`src/rtl/morse_pkg.sv`:
```
// Shared types and constants for the Morse keyer.
package morse_pkg;

  typedef enum logic [2:0] {
    IDLE,
    MARK,
    SYM_GAP,
    LETTER_GAP,
    WORD_GAP,
    ERR
  } state_t;

  // Default timing, in Morse units.
  localparam int DEF_DASH_UNITS       = 3;
  localparam int DEF_LETTER_GAP_UNITS = 3;
  localparam int DEF_WORD_GAP_UNITS   = 7;

  localparam logic [7:0] ASCII_SPACE    = 8'h20;
  localparam logic [7:0] ASCII_CASE_OFS = 8'h20;  // 'a' - 'A'
  localparam logic [7:0] ASCII_LOWER_A  = 8'h61;
  localparam logic [7:0] ASCII_LOWER_Z  = 8'h7A;

  function automatic int umax(input int a, input int b);
    return (a > b) ? a : b;
  endfunction

endpackage

```
`src/rtl/morse_keyer_if.sv`:
```
// Character handshake plus key/status outputs of the Morse keyer.
interface morse_keyer_if;
  logic [7:0] i_ASCII;
  logic       i_Valid;
  logic       o_Ready;
  logic       o_Key;
  logic       o_Busy;
  logic       o_Done;
  logic       o_Error;

  modport master (
    output i_ASCII, i_Valid,
    input  o_Ready, o_Key, o_Busy, o_Done, o_Error
  );

  modport slave (
    input  i_ASCII, i_Valid,
    output o_Ready, o_Key, o_Busy, o_Done, o_Error
  );
endinterface

```
`src/rtl/morse_code_rom.sv`:
```
// Uppercase ASCII to Morse pattern lookup. pattern[0] is the first symbol
// sent, 1 = dash. Punctuation exists only when MAX_SYMBOLS is 6.
module morse_code_rom #(
  parameter int MAX_SYMBOLS = 5
) (
  input  logic [7:0]                       ascii,
  output logic [MAX_SYMBOLS-1:0]           pattern,
  output logic [$clog2(MAX_SYMBOLS+1)-1:0] length,
  output logic                             supported
);

  // Table is written in send order (first symbol = MSB of the used bits),
  // which is how Morse is normally read; {length, code}.
  logic [8:0] ent;
  logic [5:0] code;
  logic [2:0] n;

  // Character lookup.
  always_comb begin
    ent = '0;
    case (ascii)
      "A": ent = {3'd2, 6'b01};
      "B": ent = {3'd4, 6'b1000};
      "C": ent = {3'd4, 6'b1010};
      "D": ent = {3'd3, 6'b100};
      "E": ent = {3'd1, 6'b0};
      "F": ent = {3'd4, 6'b0010};
      "G": ent = {3'd3, 6'b110};
      "H": ent = {3'd4, 6'b0000};
      "I": ent = {3'd2, 6'b00};
      "J": ent = {3'd4, 6'b0111};
      "K": ent = {3'd3, 6'b101};
      "L": ent = {3'd4, 6'b0100};
      "M": ent = {3'd2, 6'b11};
      "N": ent = {3'd2, 6'b10};
      "O": ent = {3'd3, 6'b111};
      "P": ent = {3'd4, 6'b0110};
      "Q": ent = {3'd4, 6'b1101};
      "R": ent = {3'd3, 6'b010};
      "S": ent = {3'd3, 6'b000};
      "T": ent = {3'd1, 6'b1};
      "U": ent = {3'd3, 6'b001};
      "V": ent = {3'd4, 6'b0001};
      "W": ent = {3'd3, 6'b011};
      "X": ent = {3'd4, 6'b1001};
      "Y": ent = {3'd4, 6'b1011};
      "Z": ent = {3'd4, 6'b1100};
      "0": ent = {3'd5, 6'b11111};
      "1": ent = {3'd5, 6'b01111};
      "2": ent = {3'd5, 6'b00111};
      "3": ent = {3'd5, 6'b00011};
      "4": ent = {3'd5, 6'b00001};
      "5": ent = {3'd5, 6'b00000};
      "6": ent = {3'd5, 6'b10000};
      "7": ent = {3'd5, 6'b11000};
      "8": ent = {3'd5, 6'b11100};
      "9": ent = {3'd5, 6'b11110};
      ".": if (MAX_SYMBOLS >= 6) ent = {3'd6, 6'b010101};
      ",": if (MAX_SYMBOLS >= 6) ent = {3'd6, 6'b110011};
      "?": if (MAX_SYMBOLS >= 6) ent = {3'd6, 6'b001100};
      default: ent = '0;
    endcase
  end

  assign code = ent[5:0];
  assign n    = ent[8:6];

  // Reverse the used bits so the first symbol lands in bit 0.
  always_comb begin
    pattern = '0;
    for (int i = 0; i < MAX_SYMBOLS; i++)
      if (3'(i) < n) pattern[i] = code[n - 3'd1 - 3'(i)];
  end

  assign length    = ($clog2(MAX_SYMBOLS+1))'(n);
  assign supported = (n != 3'd0);

endmodule

```
`src/rtl/morse_keyer.sv`:
```
// Serial Morse transmitter: accepts ASCII over valid/ready and drives a key
// line with unit timing, symbol/letter gaps and word spacing.
module morse_keyer
  import morse_pkg::*;
#(
  parameter int CLKS_PER_UNIT    = 2_500_000,
  parameter int MAX_SYMBOLS      = 5,
  parameter int DASH_UNITS       = DEF_DASH_UNITS,
  parameter int LETTER_GAP_UNITS = DEF_LETTER_GAP_UNITS,
  parameter int WORD_GAP_UNITS   = DEF_WORD_GAP_UNITS
) (
  input  logic          i_Clk,
  input  logic          i_Rst,
  morse_keyer_if.slave  bus
);

  localparam int CW          = $clog2(CLKS_PER_UNIT);
  // A space only adds what the preceding letter gap did not already provide.
  localparam int SPACE_UNITS = WORD_GAP_UNITS - LETTER_GAP_UNITS;
  localparam int MAX_UNITS   = umax(umax(DASH_UNITS, LETTER_GAP_UNITS), umax(SPACE_UNITS, 1));
  localparam int UW          = $clog2(MAX_UNITS + 1);
  localparam int LW          = $clog2(MAX_SYMBOLS + 1);

  state_t                 state;
  logic [CW-1:0]          unit_cnt;
  logic [UW-1:0]          units_left;   // units remaining after the current one
  logic [MAX_SYMBOLS-1:0] pat;          // bit 0 is always the current symbol
  logic [LW-1:0]          syms_left;    // symbols after the current one
  logic                   key_q, busy_q, done_q, err_q;

  logic [7:0]             ascii_up;
  logic [MAX_SYMBOLS-1:0] rom_pat;
  logic [LW-1:0]          rom_len;
  logic                   rom_ok;
  logic                   accept, unit_end, span_end;

  assign ascii_up = (bus.i_ASCII >= ASCII_LOWER_A && bus.i_ASCII <= ASCII_LOWER_Z)
                    ? bus.i_ASCII - ASCII_CASE_OFS : bus.i_ASCII;

  morse_code_rom #(.MAX_SYMBOLS(MAX_SYMBOLS)) u_rom (
    .ascii     (ascii_up),
    .pattern   (rom_pat),
    .length    (rom_len),
    .supported (rom_ok)
  );

  assign bus.o_Ready = (state == IDLE) && !i_Rst;
  assign accept      = bus.i_Valid && bus.o_Ready;
  assign unit_end    = (unit_cnt == CW'(CLKS_PER_UNIT - 1));
  assign span_end    = unit_end && (units_left == '0);

  function automatic logic [UW-1:0] mark_len(input logic dash);
    return dash ? UW'(DASH_UNITS - 1) : '0;
  endfunction

  // Keyer FSM, unit counters and registered outputs.
  always_ff @(posedge i_Clk) begin
    if (i_Rst) begin
      state      <= IDLE;
      unit_cnt   <= '0;
      units_left <= '0;
      pat        <= '0;
      syms_left  <= '0;
      key_q      <= 1'b0;
      busy_q     <= 1'b0;
      done_q     <= 1'b0;
      err_q      <= 1'b0;
    end else begin
      done_q   <= 1'b0;
      err_q    <= 1'b0;
      unit_cnt <= unit_end ? '0 : unit_cnt + 1'b1;
      if (unit_end && units_left != '0) units_left <= units_left - 1'b1;

      case (state)
        IDLE: begin
          unit_cnt <= '0;
          if (accept) begin
            busy_q <= 1'b1;
            if (ascii_up == ASCII_SPACE) begin
              state      <= WORD_GAP;
              units_left <= UW'(SPACE_UNITS - 1);
            end else if (rom_ok) begin
              state      <= MARK;
              pat        <= rom_pat;
              syms_left  <= rom_len - 1'b1;
              units_left <= mark_len(rom_pat[0]);
              key_q      <= 1'b1;
            end else begin
              state <= ERR;
              err_q <= 1'b1;
            end
          end
        end
        MARK: if (span_end) begin
          key_q <= 1'b0;
          if (syms_left != '0) begin
            state      <= SYM_GAP;
            units_left <= '0;
          end else begin
            state      <= LETTER_GAP;
            units_left <= UW'(LETTER_GAP_UNITS - 1);
          end
        end
        SYM_GAP: if (span_end) begin
          state      <= MARK;
          key_q      <= 1'b1;
          pat        <= pat >> 1;
          syms_left  <= syms_left - 1'b1;
          units_left <= mark_len(pat[1]);
        end
        LETTER_GAP, WORD_GAP: if (span_end) begin
          state  <= IDLE;
          busy_q <= 1'b0;
          done_q <= 1'b1;
        end
        ERR: begin
          state    <= IDLE;
          busy_q   <= 1'b0;
          unit_cnt <= '0;
        end
        default: state <= IDLE;
      endcase
    end
  end

  assign bus.o_Key   = key_q;
  assign bus.o_Busy  = busy_q;
  assign bus.o_Done  = done_q;
  assign bus.o_Error = err_q;

endmodule

```
`src/flat_wrapper.sv`:
```
// flat-port wrapper written by rule: the top's interface ports become plain ports
module morse_keyer_flat import morse_pkg::*;
#(
  parameter int CLKS_PER_UNIT    = 2_500_000,
  parameter int MAX_SYMBOLS      = 5,
  parameter int DASH_UNITS       = DEF_DASH_UNITS,
  parameter int LETTER_GAP_UNITS = DEF_LETTER_GAP_UNITS,
  parameter int WORD_GAP_UNITS   = DEF_WORD_GAP_UNITS
)
  (i_Clk, i_Rst, bus_i_ASCII, bus_i_Valid, bus_o_Ready, bus_o_Key, bus_o_Busy, bus_o_Done, bus_o_Error);
  morse_keyer_if bus_i ();
  input  logic i_Clk;
  input  logic i_Rst;
  input wire logic [$bits(bus_i.i_ASCII)-1:0] bus_i_ASCII;
  input wire logic [$bits(bus_i.i_Valid)-1:0] bus_i_Valid;
  output wire logic [$bits(bus_i.o_Ready)-1:0] bus_o_Ready;
  output wire logic [$bits(bus_i.o_Key)-1:0] bus_o_Key;
  output wire logic [$bits(bus_i.o_Busy)-1:0] bus_o_Busy;
  output wire logic [$bits(bus_i.o_Done)-1:0] bus_o_Done;
  output wire logic [$bits(bus_i.o_Error)-1:0] bus_o_Error;
  assign bus_i.i_ASCII = bus_i_ASCII;
  assign bus_i.i_Valid = bus_i_Valid;
  assign bus_o_Ready = bus_i.o_Ready;
  assign bus_o_Key = bus_i.o_Key;
  assign bus_o_Busy = bus_i.o_Busy;
  assign bus_o_Done = bus_i.o_Done;
  assign bus_o_Error = bus_i.o_Error;
  morse_keyer #(.CLKS_PER_UNIT(CLKS_PER_UNIT), .MAX_SYMBOLS(MAX_SYMBOLS), .DASH_UNITS(DASH_UNITS), .LETTER_GAP_UNITS(LETTER_GAP_UNITS), .WORD_GAP_UNITS(WORD_GAP_UNITS)) u_core (.i_Clk(i_Clk), .i_Rst(i_Rst), .bus(bus_i));
endmodule
```
`config.mk`:
```
export PLATFORM = asap7
export DESIGN_NAME = morse_keyer_flat
export DESIGN_NICKNAME = d
export VERILOG_FILES = /design/src/rtl/morse_pkg.sv /design/src/rtl/morse_keyer_if.sv /design/src/rtl/morse_code_rom.sv /design/src/rtl/morse_keyer.sv /design/src/flat_wrapper.sv
export SDC_FILE = /design/constraint.sdc
export NUM_CORES = 1
export LEC_CHECK = 0
export BUFFER_PORTS_ARGS = -buffer_cell BUFx2_ASAP7_75t_R
export CAP_MARGIN = 25
export CORE_MARGIN = 0.5
export CORE_UTILIZATION = 55
export CORNER = WC
export CTS_CLUSTER_SIZE = 28
export DETAILED_ROUTE_END_ITERATION = 10
export PLACE_DENSITY = 0.75
export SYNTH_ARGS = -nofsm -noshare
export SYNTH_HDL_FRONTEND = slang
export SYNTH_SLANG_ARGS = --single-unit
export TNS_END_PERCENT = 20
```
`constraint.sdc`:
```
# times in ps, capacitances in fF
create_clock -name i_Clk -period 1870 [get_ports i_Clk]
set_input_delay 187 -clock i_Clk [delete_from_list [all_inputs] [get_ports i_Clk]]
set_output_delay 187 -clock i_Clk [all_outputs]
set_load 5 [all_outputs]
```
==> flow_metrics.env, run 1 <==
export IMPL_crit_top_cell="OR3x1"
export IMPL_end_kind="flop"
export IMPL_cts_buffer_depth=2
export IMPL_worst_slew_pin_slew_ps=140
export IMPL_crit_fanout=5
export IMPL_synth_fa_ha_area_frac=0
export IMPL_min_path_type="reg -> reg"
export IMPL_hold_ws_ps=99.7
export IMPL_routed_wl_um=776
export IMPL_min_period_ps=745
export IMPL_postCtsHoldBufs=0
export IMPL_register_area_sq_um=11.4
export IMPL_syn_inst=369
export IMPL_first_iter_violations=89
export IMPL_maxSlewViolCount=0
export IMPL_rows=32
export IMPL_yosys_warnings=1
export IMPL_clock_latency_ps=80
export IMPL_finalSetupViolCount=0
export IMPL_io_pins=16
export IMPL_synth_compound_area_share=0.232
export IMPL_synth_comb_area_leader="simple AND/OR/NAND/NOR gates"
export IMPL_drt_first_pass_iters=4
export IMPL_power_leakage_nw=552
export IMPL_crit_path_max_incr_delay_ps=112
export IMPL_cp_arrival_ps=804
export IMPL_grt_pass1_wl_um=1310
export IMPL_dr_wl_m3_um=382
export IMPL_vias_per_cell=7.66
export IMPL_post_cts_resized=0
export IMPL_grt_start_max_net_pins=23
export IMPL_synth_area_per_cell_sq_um=0.116
export IMPL_fin_nets=379
export IMPL_final_hold_viol_count=0
export IMPL_powerDensity_nw_per_um2=1430
export IMPL_top_layer="M5"
export IMPL_multi_input_area_sq_um=28.2
export IMPL_yosysTopAreaCellShare=0.266
export IMPL_synth_nets=380
export IMPL_ys_top_cells_by_count="AND3x1 (39), DFFHQNx1 (39), INVx1 (34), NAND2x1 (26), BUFx2 (24)"
export IMPL_synth_area_leader_cell="DFFHQNx1"
export IMPL_grt_overflow=0
export IMPL_ys_async_sr_fraction=0
export IMPL_finalNonFillerCells=433
export IMPL_slew_limit_headroom=0.563
export IMPL_dieArea_sq_um=96.5
export IMPL_synthToLayoutAreaGrowth_pct=4.56
export IMPL_ys_seq_area_frac=0.266
export IMPL_min_period_over_period=0.398
export IMPL_die_x_um=9.82
export IMPL_drive_gt1_frac=0.263
export IMPL_dp_hpwl_um=572
export IMPL_criticalPathCategory="reg -> reg"
export IMPL_synth_xor_area_frac=0.0416
export IMPL_worstPathCellList="OR5x1 -> OR3x1 -> OR4x1 -> OR5x1 -> OR3x1 -> OR3x1 -> OR4x1 -> XNOR2x1 -> AND2x2"
export IMPL_post_place_cells=425
export IMPL_routabilityCongestion=0.557
export IMPL_post_cts_setup_buffers=0
export IMPL_fmax_mhz=1340
export IMPL_grt_pass1_vias=2915
export IMPL_synthFlopType="DFFHQNx1"
export IMPL_fillers=421
export IMPL_cts_max_level=2
export IMPL_start_util=0.566
export IMPL_die_height_um=9.82
export IMPL_drc=0
export IMPL_coreArea_sq_um=75.6
export IMPL_synth_simple_area_share=0.385
export IMPL_synth_area_top_cells="DFFHQNx1 (27%), AND3x1 (8.0%), NAND2x1 (5.3%)"
export IMPL_wire_per_inst_um=1.79
export IMPL_outcome="finished clean"
export IMPL_wl_m2_um=320
export IMPL_clockRootBuffer="BUFx2"
export IMPL_finalSetupTns_ps=0
export IMPL_yosys_register_bits=39
export IMPL_p_total_mw=0.0640
export IMPL_wl_m4_um=62
export IMPL_cts_tree="done"
export IMPL_fin_worst_skew_ps=7.69
export IMPL_track_usage=0.100
export IMPL_dr_total_vias=3318
export IMPL_required_ps=1929
export IMPL_ant_nets=0
export IMPL_n_antenna_cell=0
export IMPL_clock_sinks=39
export IMPL_clk_transition_reported_paths_ps=56
export IMPL_irDropWorstVdd_uv=557
export IMPL_maxCapViolations=0
export IMPL_numCtsBuffers=5
export IMPL_cp_slowest_cell="DFFHQNx1"
export IMPL_synth_area_sq_um=42.8
export IMPL_io_buffer_count=15
export IMPL_synth_distinct_cells=31
export IMPL_critPathLaunchType="flop"
export IMPL_rsz0062_at_grt="no"
[worst max-delay path: cells and delay by family (launching register included)]
kind             cells  cell delay (ps)
AND/OR/NAND/NOR      8              589
flip-flops           1              112
XOR/XNOR             1               21
[worst paths after layout]
check,start,to,slack [ps],cells past startpoint
max reg2reg,u_core.unit_cnt[0],u_core.unit_cnt[21],1125,9
min,u_core.unit_cnt[4],u_core.unit_cnt[4],100,2
min reg2reg,u_core.unit_cnt[4],u_core.unit_cnt[4],100,2
max,u_core.unit_cnt[0],u_core.unit_cnt[21],1125,9
[cell usage in the layout (no fill, tap or decap)]
cell type	synthesis	final
OR5x1	6	6
XNOR2x1	1	1
OAI21x1	10	10
XNOR2x2	5	5
OA211x2	15	15
AOI22x1	3	3
OR2x2	8	8
AND4x1	14	14
AND3x1	39	39
OA31x2	2	2
AO221x1	5	5
AO21x1	16	16
OA21x2	16	16
AND5x1	9	9
NAND2x1	26	26
OR3x1	21	21
AO22x1	1	1
DFFHQNx1	39	39
XOR2x2	5	5
AO32x1	5	5
NOR2x1	20	20
OAI22x1	3	3
INVx1	34	34
AND2x2	21	21
NAND3x1	1	1
BUFx4f	0	2
OR4x1	10	10
AOI21x1	4	4
AOI211x1	3	3
BUFx2	24	22
AO211x2	1	1
NOR3x1	2	2
[registers in the layout (all words and copies together), names as in the netlist]
register            count
u_core.bus.o_Error      1
u_core.state            3
u_core.unit_cnt        22
u_core.bus.o_Done       1
u_core.pat              4
u_core.bus.o_Busy       1
u_core.bus.o_Key        1
u_core.units_left       3
u_core.syms_left        3
[area by class of cell]
cell class	count	area share
Clock buffer	8	0.0150
Inverter	34	0.0332
Multi-Input combinational cell	272	0.630
Sequential cell	39	0.254
Tap cell	64	0.0417
Timing Repair Buffer	16	0.0261
[cells by family (layout without fill, tap and decap cells)]
group                  after synthesis  count (layout)
AO/OA/AOI/OAI                       84              84
XOR/XNOR                            11              11
AND/OR/NAND/NOR                    177             177
flip-flops                          39              39
buffers and inverters               58              58
[power breakdown]
group | internal [mW] | switching (mW) | total, mW
clock network | 0.00405 | 0.00625 | 0.0103
registers | 0.0230 | 0.00307 | 0.0262
logic | 0.0121 | 0.0150 | 0.0275
total | 0.0391 | 0.0243 | 0.0640
[per-stage QoR]
stage	util	area (sq um)	worst slack, ps
4_1_cts	0.592	44.8	1126
6_report	0.592	44.8	1125
5_1_grt	0.592	44.8	1105
3_3_place_gp	0.583	44.1	1114
3_5_place_dp	0.583	44.1	1105
2_1_floorplan	-	42.8	1140
[metal layers]
| layer | vias to the layer above | global-route usage |
|---|---|---|
| M1 | 1332 | - |
| M2 | 1780 | 0.257 |
| M7 | - | 0 |
| M4 | 21 | 0.0225 |
| M5 | 0 | 0.0134 |
| M3 | 185 | 0.193 |
| M6 | 0 | 0 |
Note: power is estimated with default switching activity, not from simulation.
==> inputs of run 2 (changes only) <==
==> constraint.sdc (replaced) <==
# times in ps, capacitances in fF
create_clock -name i_Clk -period 780 [get_ports i_Clk]
set_input_delay 78 -clock i_Clk [delete_from_list [all_inputs] [get_ports i_Clk]]
set_output_delay 78 -clock i_Clk [all_outputs]
set_load 5 [all_outputs]
==> flow_metrics.env, run 2 (same netlist as run 1, synthesis figures left out) <==
export IMPL_final_hold_viol_count=0
export IMPL_dr_total_vias=3356
export IMPL_fillers=413
export IMPL_crit_fanout=5
export IMPL_min_path_type="in -> reg"
export IMPL_hp_start="i_Rst"
export IMPL_fmax_mhz=1340
export IMPL_routabilityCongestion=0.549
export IMPL_rows=32
export IMPL_post_place_cells=426
export IMPL_power_leakage_nw=550
export IMPL_post_cts_setup_buffers=0
export IMPL_timing_rr_end="u_core.unit_cnt[21]"
export IMPL_reg_top3="u_core.unit_cnt x22, u_core.pat x4"
export IMPL_first_iter_violations=82
export IMPL_end_kind="flop"
export IMPL_track_usage=0.0984
export IMPL_largest_reg_flops=22
export IMPL_post_cts_resized=0
export IMPL_drive_gt1_frac=0.263
export IMPL_min_path_cells=2
export IMPL_cts_tree="done"
export IMPL_ant_nets=0
export IMPL_maxSlewViolCount=0
export IMPL_comb_power_share=0.438
export IMPL_wire_per_inst_um=1.77
export IMPL_seq_power_share=0.420
export IMPL_crit_end="u_core.unit_cnt[21]"
export IMPL_intPower_mw=0.0907
export IMPL_clk_transition_reported_paths_ps=53
export IMPL_worst_slew_pin_slew_ps=136
export IMPL_p_clk_frac=0.142
export IMPL_drc=0
export IMPL_critPathLaunchType="flop"
export IMPL_min_period_ps=747
export IMPL_clockRootBuffer="BUFx2"
export IMPL_fin_nets=380
export IMPL_numCtsBuffers=5
export IMPL_grt_overflow=0
export IMPL_crit_path_max_incr_delay_ps=112
export IMPL_grt_pass1_vias=2998
export IMPL_crit_start="u_core.unit_cnt[0]"
export IMPL_cts_max_level=2
export IMPL_irDropWorstVdd_uv=1130
export IMPL_finalSetupTns_ps=0
export IMPL_r2r_cells=9
export IMPL_cts_buffer_depth=2
export IMPL_r2r_start="u_core.unit_cnt[0]"
export IMPL_io_pins=16
export IMPL_finalNonFillerCells=433
export IMPL_coreArea_sq_um=75.6
export IMPL_criticalPathCategory="reg -> reg"
export IMPL_maxCapViolations=0
export IMPL_switching_share=0.386
export IMPL_postCtsHoldBufs=0
export IMPL_die_x_um=9.82
export IMPL_die_height_um=9.82
export IMPL_worstPathCellList="OR5x1 -> OR3x1 -> OR4x1 -> OR5x1 -> OR3x1 -> OR3x1 -> OR4x1 -> XNOR2x1 -> AND2x2"
export IMPL_synthToLayoutAreaGrowth_pct=4.36
export IMPL_cp_arrival_ps=806
export IMPL_grt_pass1_wl_um=1280
export IMPL_routed_wl_um=765
export IMPL_switchingPower_mw=0.0573
export IMPL_powerDensity_nw_per_um2=3320
export IMPL_vias_per_cell=7.75
export IMPL_clock_latency_ps=79
export IMPL_clock_sinks=39
export IMPL_fin_worst_skew_ps=7.01
export IMPL_required_ps=839
export IMPL_dp_hpwl_um=561
export IMPL_io_buffer_count=15
export IMPL_final_cell_mix="AND3x1 (39), DFFHQNx1 (39), INVx1 (34)"
export IMPL_cp_slowest_cell="DFFHQNx1"
export IMPL_finalSetupViolCount=0
export IMPL_grt_start_max_net_pins=23
export IMPL_start_util=0.566
export IMPL_dieArea_sq_um=96.5
export IMPL_crit_top_cell="OR3x1"
export IMPL_ff2ff_setup_slack_ps=33
export IMPL_slew_limit_headroom=0.574
export IMPL_outcome="finished clean"
export IMPL_min_period_over_period=0.958
export IMPL_regMostFlops="u_core.unit_cnt"
export IMPL_n_antenna_cell=0
export IMPL_drt_first_pass_iters=4
export IMPL_rsz0062_at_grt="no"
-- run 2: cell count changes in the layout (fill, tap and decap cells not counted) --
cell,before,now
BUFx4f,2,0
BUFx2,22,23
INVx3,0,1
-- run 2: worst min path at each step --
stage	endpoint	slack, ps
final	u_core.pat[3]	34
after global routing	u_core.pat[3]	31
after CTS	u_core.pat[3]	33
after detailed placement	u_core.unit_cnt[4]	100
after global placement	u_core.unit_cnt[4]	98
after floorplan	u_core.unit_cnt[4]	95
-- run 2: final cells by class --
| cell class | count | area, sq um | area share |
|---|---|---|---|
| multi-input combinational | 272 | 28.2 | 0.631 |
| sequential | 39 | 11.4 | 0.255 |
| tap | 64 | 1.87 | 0.0418 |
| inverter | 34 | 1.49 | 0.0333 |
| timing repair buffer | 17 | 1.24 | 0.0277 |
| clock buffer | 6 | 0.437 | 0.00979 |
| clock inverter | 1 | 0.0729 | 0.00163 |
-- run 2: power groups by stage --
stage | clock network (mW) | registers, mW | logic (mW)
after floorplan | 0 | 0.0604 | 0.0644
after global placement | 0 | 0.0644 | 0.0644
after detailed placement | 0 | 0.0645 | 0.0646
after CTS | 0.0212 | 0.0623 | 0.0647
after global routing | 0.0224 | 0.0631 | 0.0680
final | 0.0210 | 0.0624 | 0.0651
-- run 2: layer usage --
metal | vias to the layer above | part of all wire | routed length [um] | GRT usage
M7 | - | 0 | 0 | 0
M6 | 0 | 0 | 0 | 0
M5 | 0 | 0.013 | 10 | 0.0178
M4 | 25 | 0.082 | 63 | 0.0204
M3 | 194 | 0.50 | 383 | 0.196
M2 | 1802 | 0.40 | 308 | 0.242
M1 | 1335 | - | - | -
-- run 2: worst max-delay path: cells and delay by family, from the launching register on --
kind / cells / cell delay, ps
simple gates: 8 / 591
flops: 1 / 112
xor+xnor: 1 / 21
-- run 2: metrics by stage --
stage | power, mW | setup slack (ps) | cell area (sq um) | hold slack (ps) | utilization
floorplan | 0.125 | 77.9 | 42.8 | 95.2 | -
global placement | 0.129 | 58.9 | 44.2 | 98.3 | 0.584
detailed placement | 0.129 | 46.5 | 44.2 | 100 | 0.584
CTS | 0.148 | 38.1 | 44.7 | 33.3 | 0.591
global route | 0.153 | 18.8 | 44.7 | 31.1 | 0.591
finish | 0.148 | 32.9 | 44.7 | 34.0 | 0.591
==> inputs of run 3 (changes only) <==
--- a/config.mk
+++ b/config.mk
@@ -15,5 +15,7 @@
 export PLACE_DENSITY = 0.75
 export SYNTH_ARGS = -nofsm -noshare
 export SYNTH_HDL_FRONTEND = slang
+export SYNTH_HIERARCHICAL = 1
+export SYNTH_MINIMUM_KEEP_SIZE = 0
 export SYNTH_SLANG_ARGS = --single-unit
 export TNS_END_PERCENT = 20
==> flow_metrics.env, run 3 <==
export IMPL_timing_rr_end="u_core/unit_cnt[19]"
export IMPL_grt_pass1_wl_um=1250
export IMPL_cp_arrival_ps=741
export IMPL_final_hold_viol_count=0
export IMPL_criticalPathCategory="in -> reg"
export IMPL_post_cts_setup_buffers=0
export IMPL_fin_worst_skew_ps=9.76
export IMPL_die_height_um=9.91
export IMPL_multi_input_area_sq_um=28.8
export IMPL_ys_top_cells_by_count="AND3x1 (42), DFFHQNx1 (39), INVx1 (34), NAND2x1 (31), AND2x2 (23)"
export IMPL_die_x_um=9.91
export IMPL_placed_cell_area_sq_um=45.5
export IMPL_routed_wl_um=727
export IMPL_post_place_cells=437
export IMPL_io_pins=16
export IMPL_final_setup_worst_slack_ps=97.0
export IMPL_drc=0
export IMPL_postCtsHoldBufs=0
export IMPL_finalSetupTns_ps=0
export IMPL_design_area_sq_um=46.2
export IMPL_clock_latency_ps=82
export IMPL_synthFlopType="DFFHQNx1"
export IMPL_final_common_cell="AND3x1"
export IMPL_clk_transition_reported_paths_ps=62
export IMPL_maxSlewViolCount=0
export IMPL_synth_nets=380
export IMPL_drive_gt1_frac=0.281
export IMPL_cp_slowest_cell="AND4x2"
export IMPL_coreArea_sq_um=76.5
export IMPL_maxCapViolations=0
export IMPL_rsz0062_at_grt="no"
export IMPL_rows=32
export IMPL_outcome="finished clean"
export IMPL_post_cts_resized=0
export IMPL_dp_worst_setup_slack_ps=12.8
export IMPL_synth_distinct_cells=37
export IMPL_start_util=0.570
export IMPL_critPathLaunchType="input port"
export IMPL_fin_nets=391
export IMPL_yosysTopAreaCellShare=0.261
export IMPL_wire_per_inst_um=1.63
export IMPL_dp_hpwl_um=535
export IMPL_final_cell_mix="AND3x1 (42), DFFHQNx1 (39), INVx1 (34)"
export IMPL_ys_async_sr_fraction=0
export IMPL_syn_inst=369
export IMPL_drt_first_pass_iters=3
export IMPL_synthToLayoutAreaGrowth_pct=5.85
export IMPL_numCtsBuffers=5
export IMPL_p_total_mw=0.142
export IMPL_synth_area_per_cell_sq_um=0.118
export IMPL_min_path_type="in -> reg"
export IMPL_crit_top_cell="NAND2x1"
export IMPL_min_period_ps=683
export IMPL_worstPathCellList="BUFx2 -> AO21x1 -> AND3x1 -> OR4x1 -> AND2x2 -> INVx2 -> AND4x2 -> AND5x1 -> AOI211x1 -> AND3x1 -> NAND2x1 -> AND5x1 -> NAND2x1 -> NAND2x1 -> AO32x1 -> AO221x1"
export IMPL_grt_overflow=0
export IMPL_ff2ff_setup_slack_ps=205
export IMPL_regMostFlops="u_core/unit_cnt"
export IMPL_synthMostInstantiatedCell="AND3x1"
export IMPL_min_period_over_period=0.876
export IMPL_finalNonFillerCells=445
export IMPL_worst_slew_pin_slew_ps=182
export IMPL_crit_end="u_core/syms_left[1]"
export IMPL_clockRootBuffer="BUFx2"
export IMPL_powerDensity_nw_per_um2=3080
export IMPL_cts_tree="done"
export IMPL_grt_start_max_net_pins=22
export IMPL_n_antenna_cell=0
export IMPL_vias_per_cell=7.19
export IMPL_crit_fanout=12
export IMPL_reg_top3="u_core/unit_cnt x22, u_core/pat x4"
export IMPL_end_kind="flop"
export IMPL_synth_area_leader_cell="DFFHQNx1"
export IMPL_irDropWorstVdd_uv=1350
export IMPL_yosys_warnings=34
export IMPL_crit_family="simple AND/OR/NAND/NOR gates"
export IMPL_r2r_start="u_core/unit_cnt[0]"
export IMPL_register_area_sq_um=11.4
export IMPL_dieArea_sq_um=98.1
export IMPL_fmax_mhz=1460
export IMPL_fillers=411
export IMPL_dr_total_vias=3199
export IMPL_r2r_cells=6
export IMPL_synth_area_top_cells="DFFHQNx1 (26%), AND3x1 (8.4%), NAND2x1 (6.2%)"
export IMPL_ant_nets=0
export IMPL_ys_seq_area_frac=0.261
export IMPL_synth_area_sq_um=43.6
export IMPL_io_buffer_count=15
export IMPL_grt_pass1_vias=2933
export IMPL_routabilityCongestion=0.556
export IMPL_cts_buffer_depth=2
export IMPL_finalSetupViolCount=0
export IMPL_track_usage=0.0933
export IMPL_slew_limit_headroom=0.431
export IMPL_power_leakage_nw=557
export IMPL_largest_reg_flops=22
export IMPL_fin_util=0.603
export IMPL_first_iter_violations=67
export IMPL_hold_ws_ps=50.0
export IMPL_crit_path_max_incr_delay_ps=81
export IMPL_required_ps=838
export IMPL_yosys_register_bits=39
export IMPL_clock_sinks=39
export IMPL_crit_start="bus_i_ASCII[2]"
export IMPL_cts_max_level=2
export IMPL_path_buf_inv=2
export IMPL_worstSetupPathDepth=16
==> run 3: changes by cell type in the layout (fill, tap and decap cells not counted), sizes merged, moves of 4 or more <==
cell,previous run,this run
OA211,15,7
BUF,23,31
NOR2,20,14
OR3,21,12
OR2,8,12
NAND2,26,31
OA21,16,11
AOI211,3,15
AO21,16,20
AND3,39,43
INV,35,39
AOI221,0,4
==> run 3: where the power goes <==
part	switching, mW	internal (mW)
clock network	0.0167	0.00825
logic	0.0304	0.0248
registers	0.00773	0.0539
total	0.0547	0.0869
==> run 3: worst register-to-register path, stage by stage (launching register included) <==
cell and delay (ps):
DFFHQNx1 114, OR5x1 105, OR5x1 103, OR4x1 85, OR3x1 64, XOR2x2 56
AND2x2 28
==> run 3: worst min path at each step <==
stage	start	slack (ps)	depth (start not counted)	to
floorplan	u_core/pat[2]	81	1	u_core/pat[2]
global placement	u_core/pat[3]	84	1	u_core/pat[3]
detailed placement	u_core/pat[3]	85	1	u_core/pat[3]
CTS	i_Rst	49	2	u_core/bus.o_Key
global route	i_Rst	50	2	u_core/bus.o_Key
finish	i_Rst	50	2	u_core/bus.o_Key
==> run 3: cell families (layout without fill, tap and decap cells) <==
kind of cell,after synthesis,count (layout),share of synthesized area
xor+xnor,12,12,0.0445
compound gates,85,85,0.242
simple gates,174,174,0.370
fa+ha+maj,1,1,0.00301
flops,39,39,0.261
buf+inv,58,70,0.0802
==> run 3: cell type report <==
type                    count  area share
well taps                  64      0.0404
inverters                  37      0.0366
repair buffers             25      0.0395
clock inverters             2     0.00410
clock buffers               6      0.0104
flip-flops and latches     39       0.246
multi-input cells         272       0.623
==> run 3: metal layers <==
| layer | wire, um | GRT usage |
|---|---|---|
| M4 | 42 | 0.0162 |
| M2 | 317 | 0.229 |
| M7 | 0 | 0 |
| M5 | 9 | 0.0211 |
| M6 | 0 | 0 |
| M3 | 357 | 0.187 |
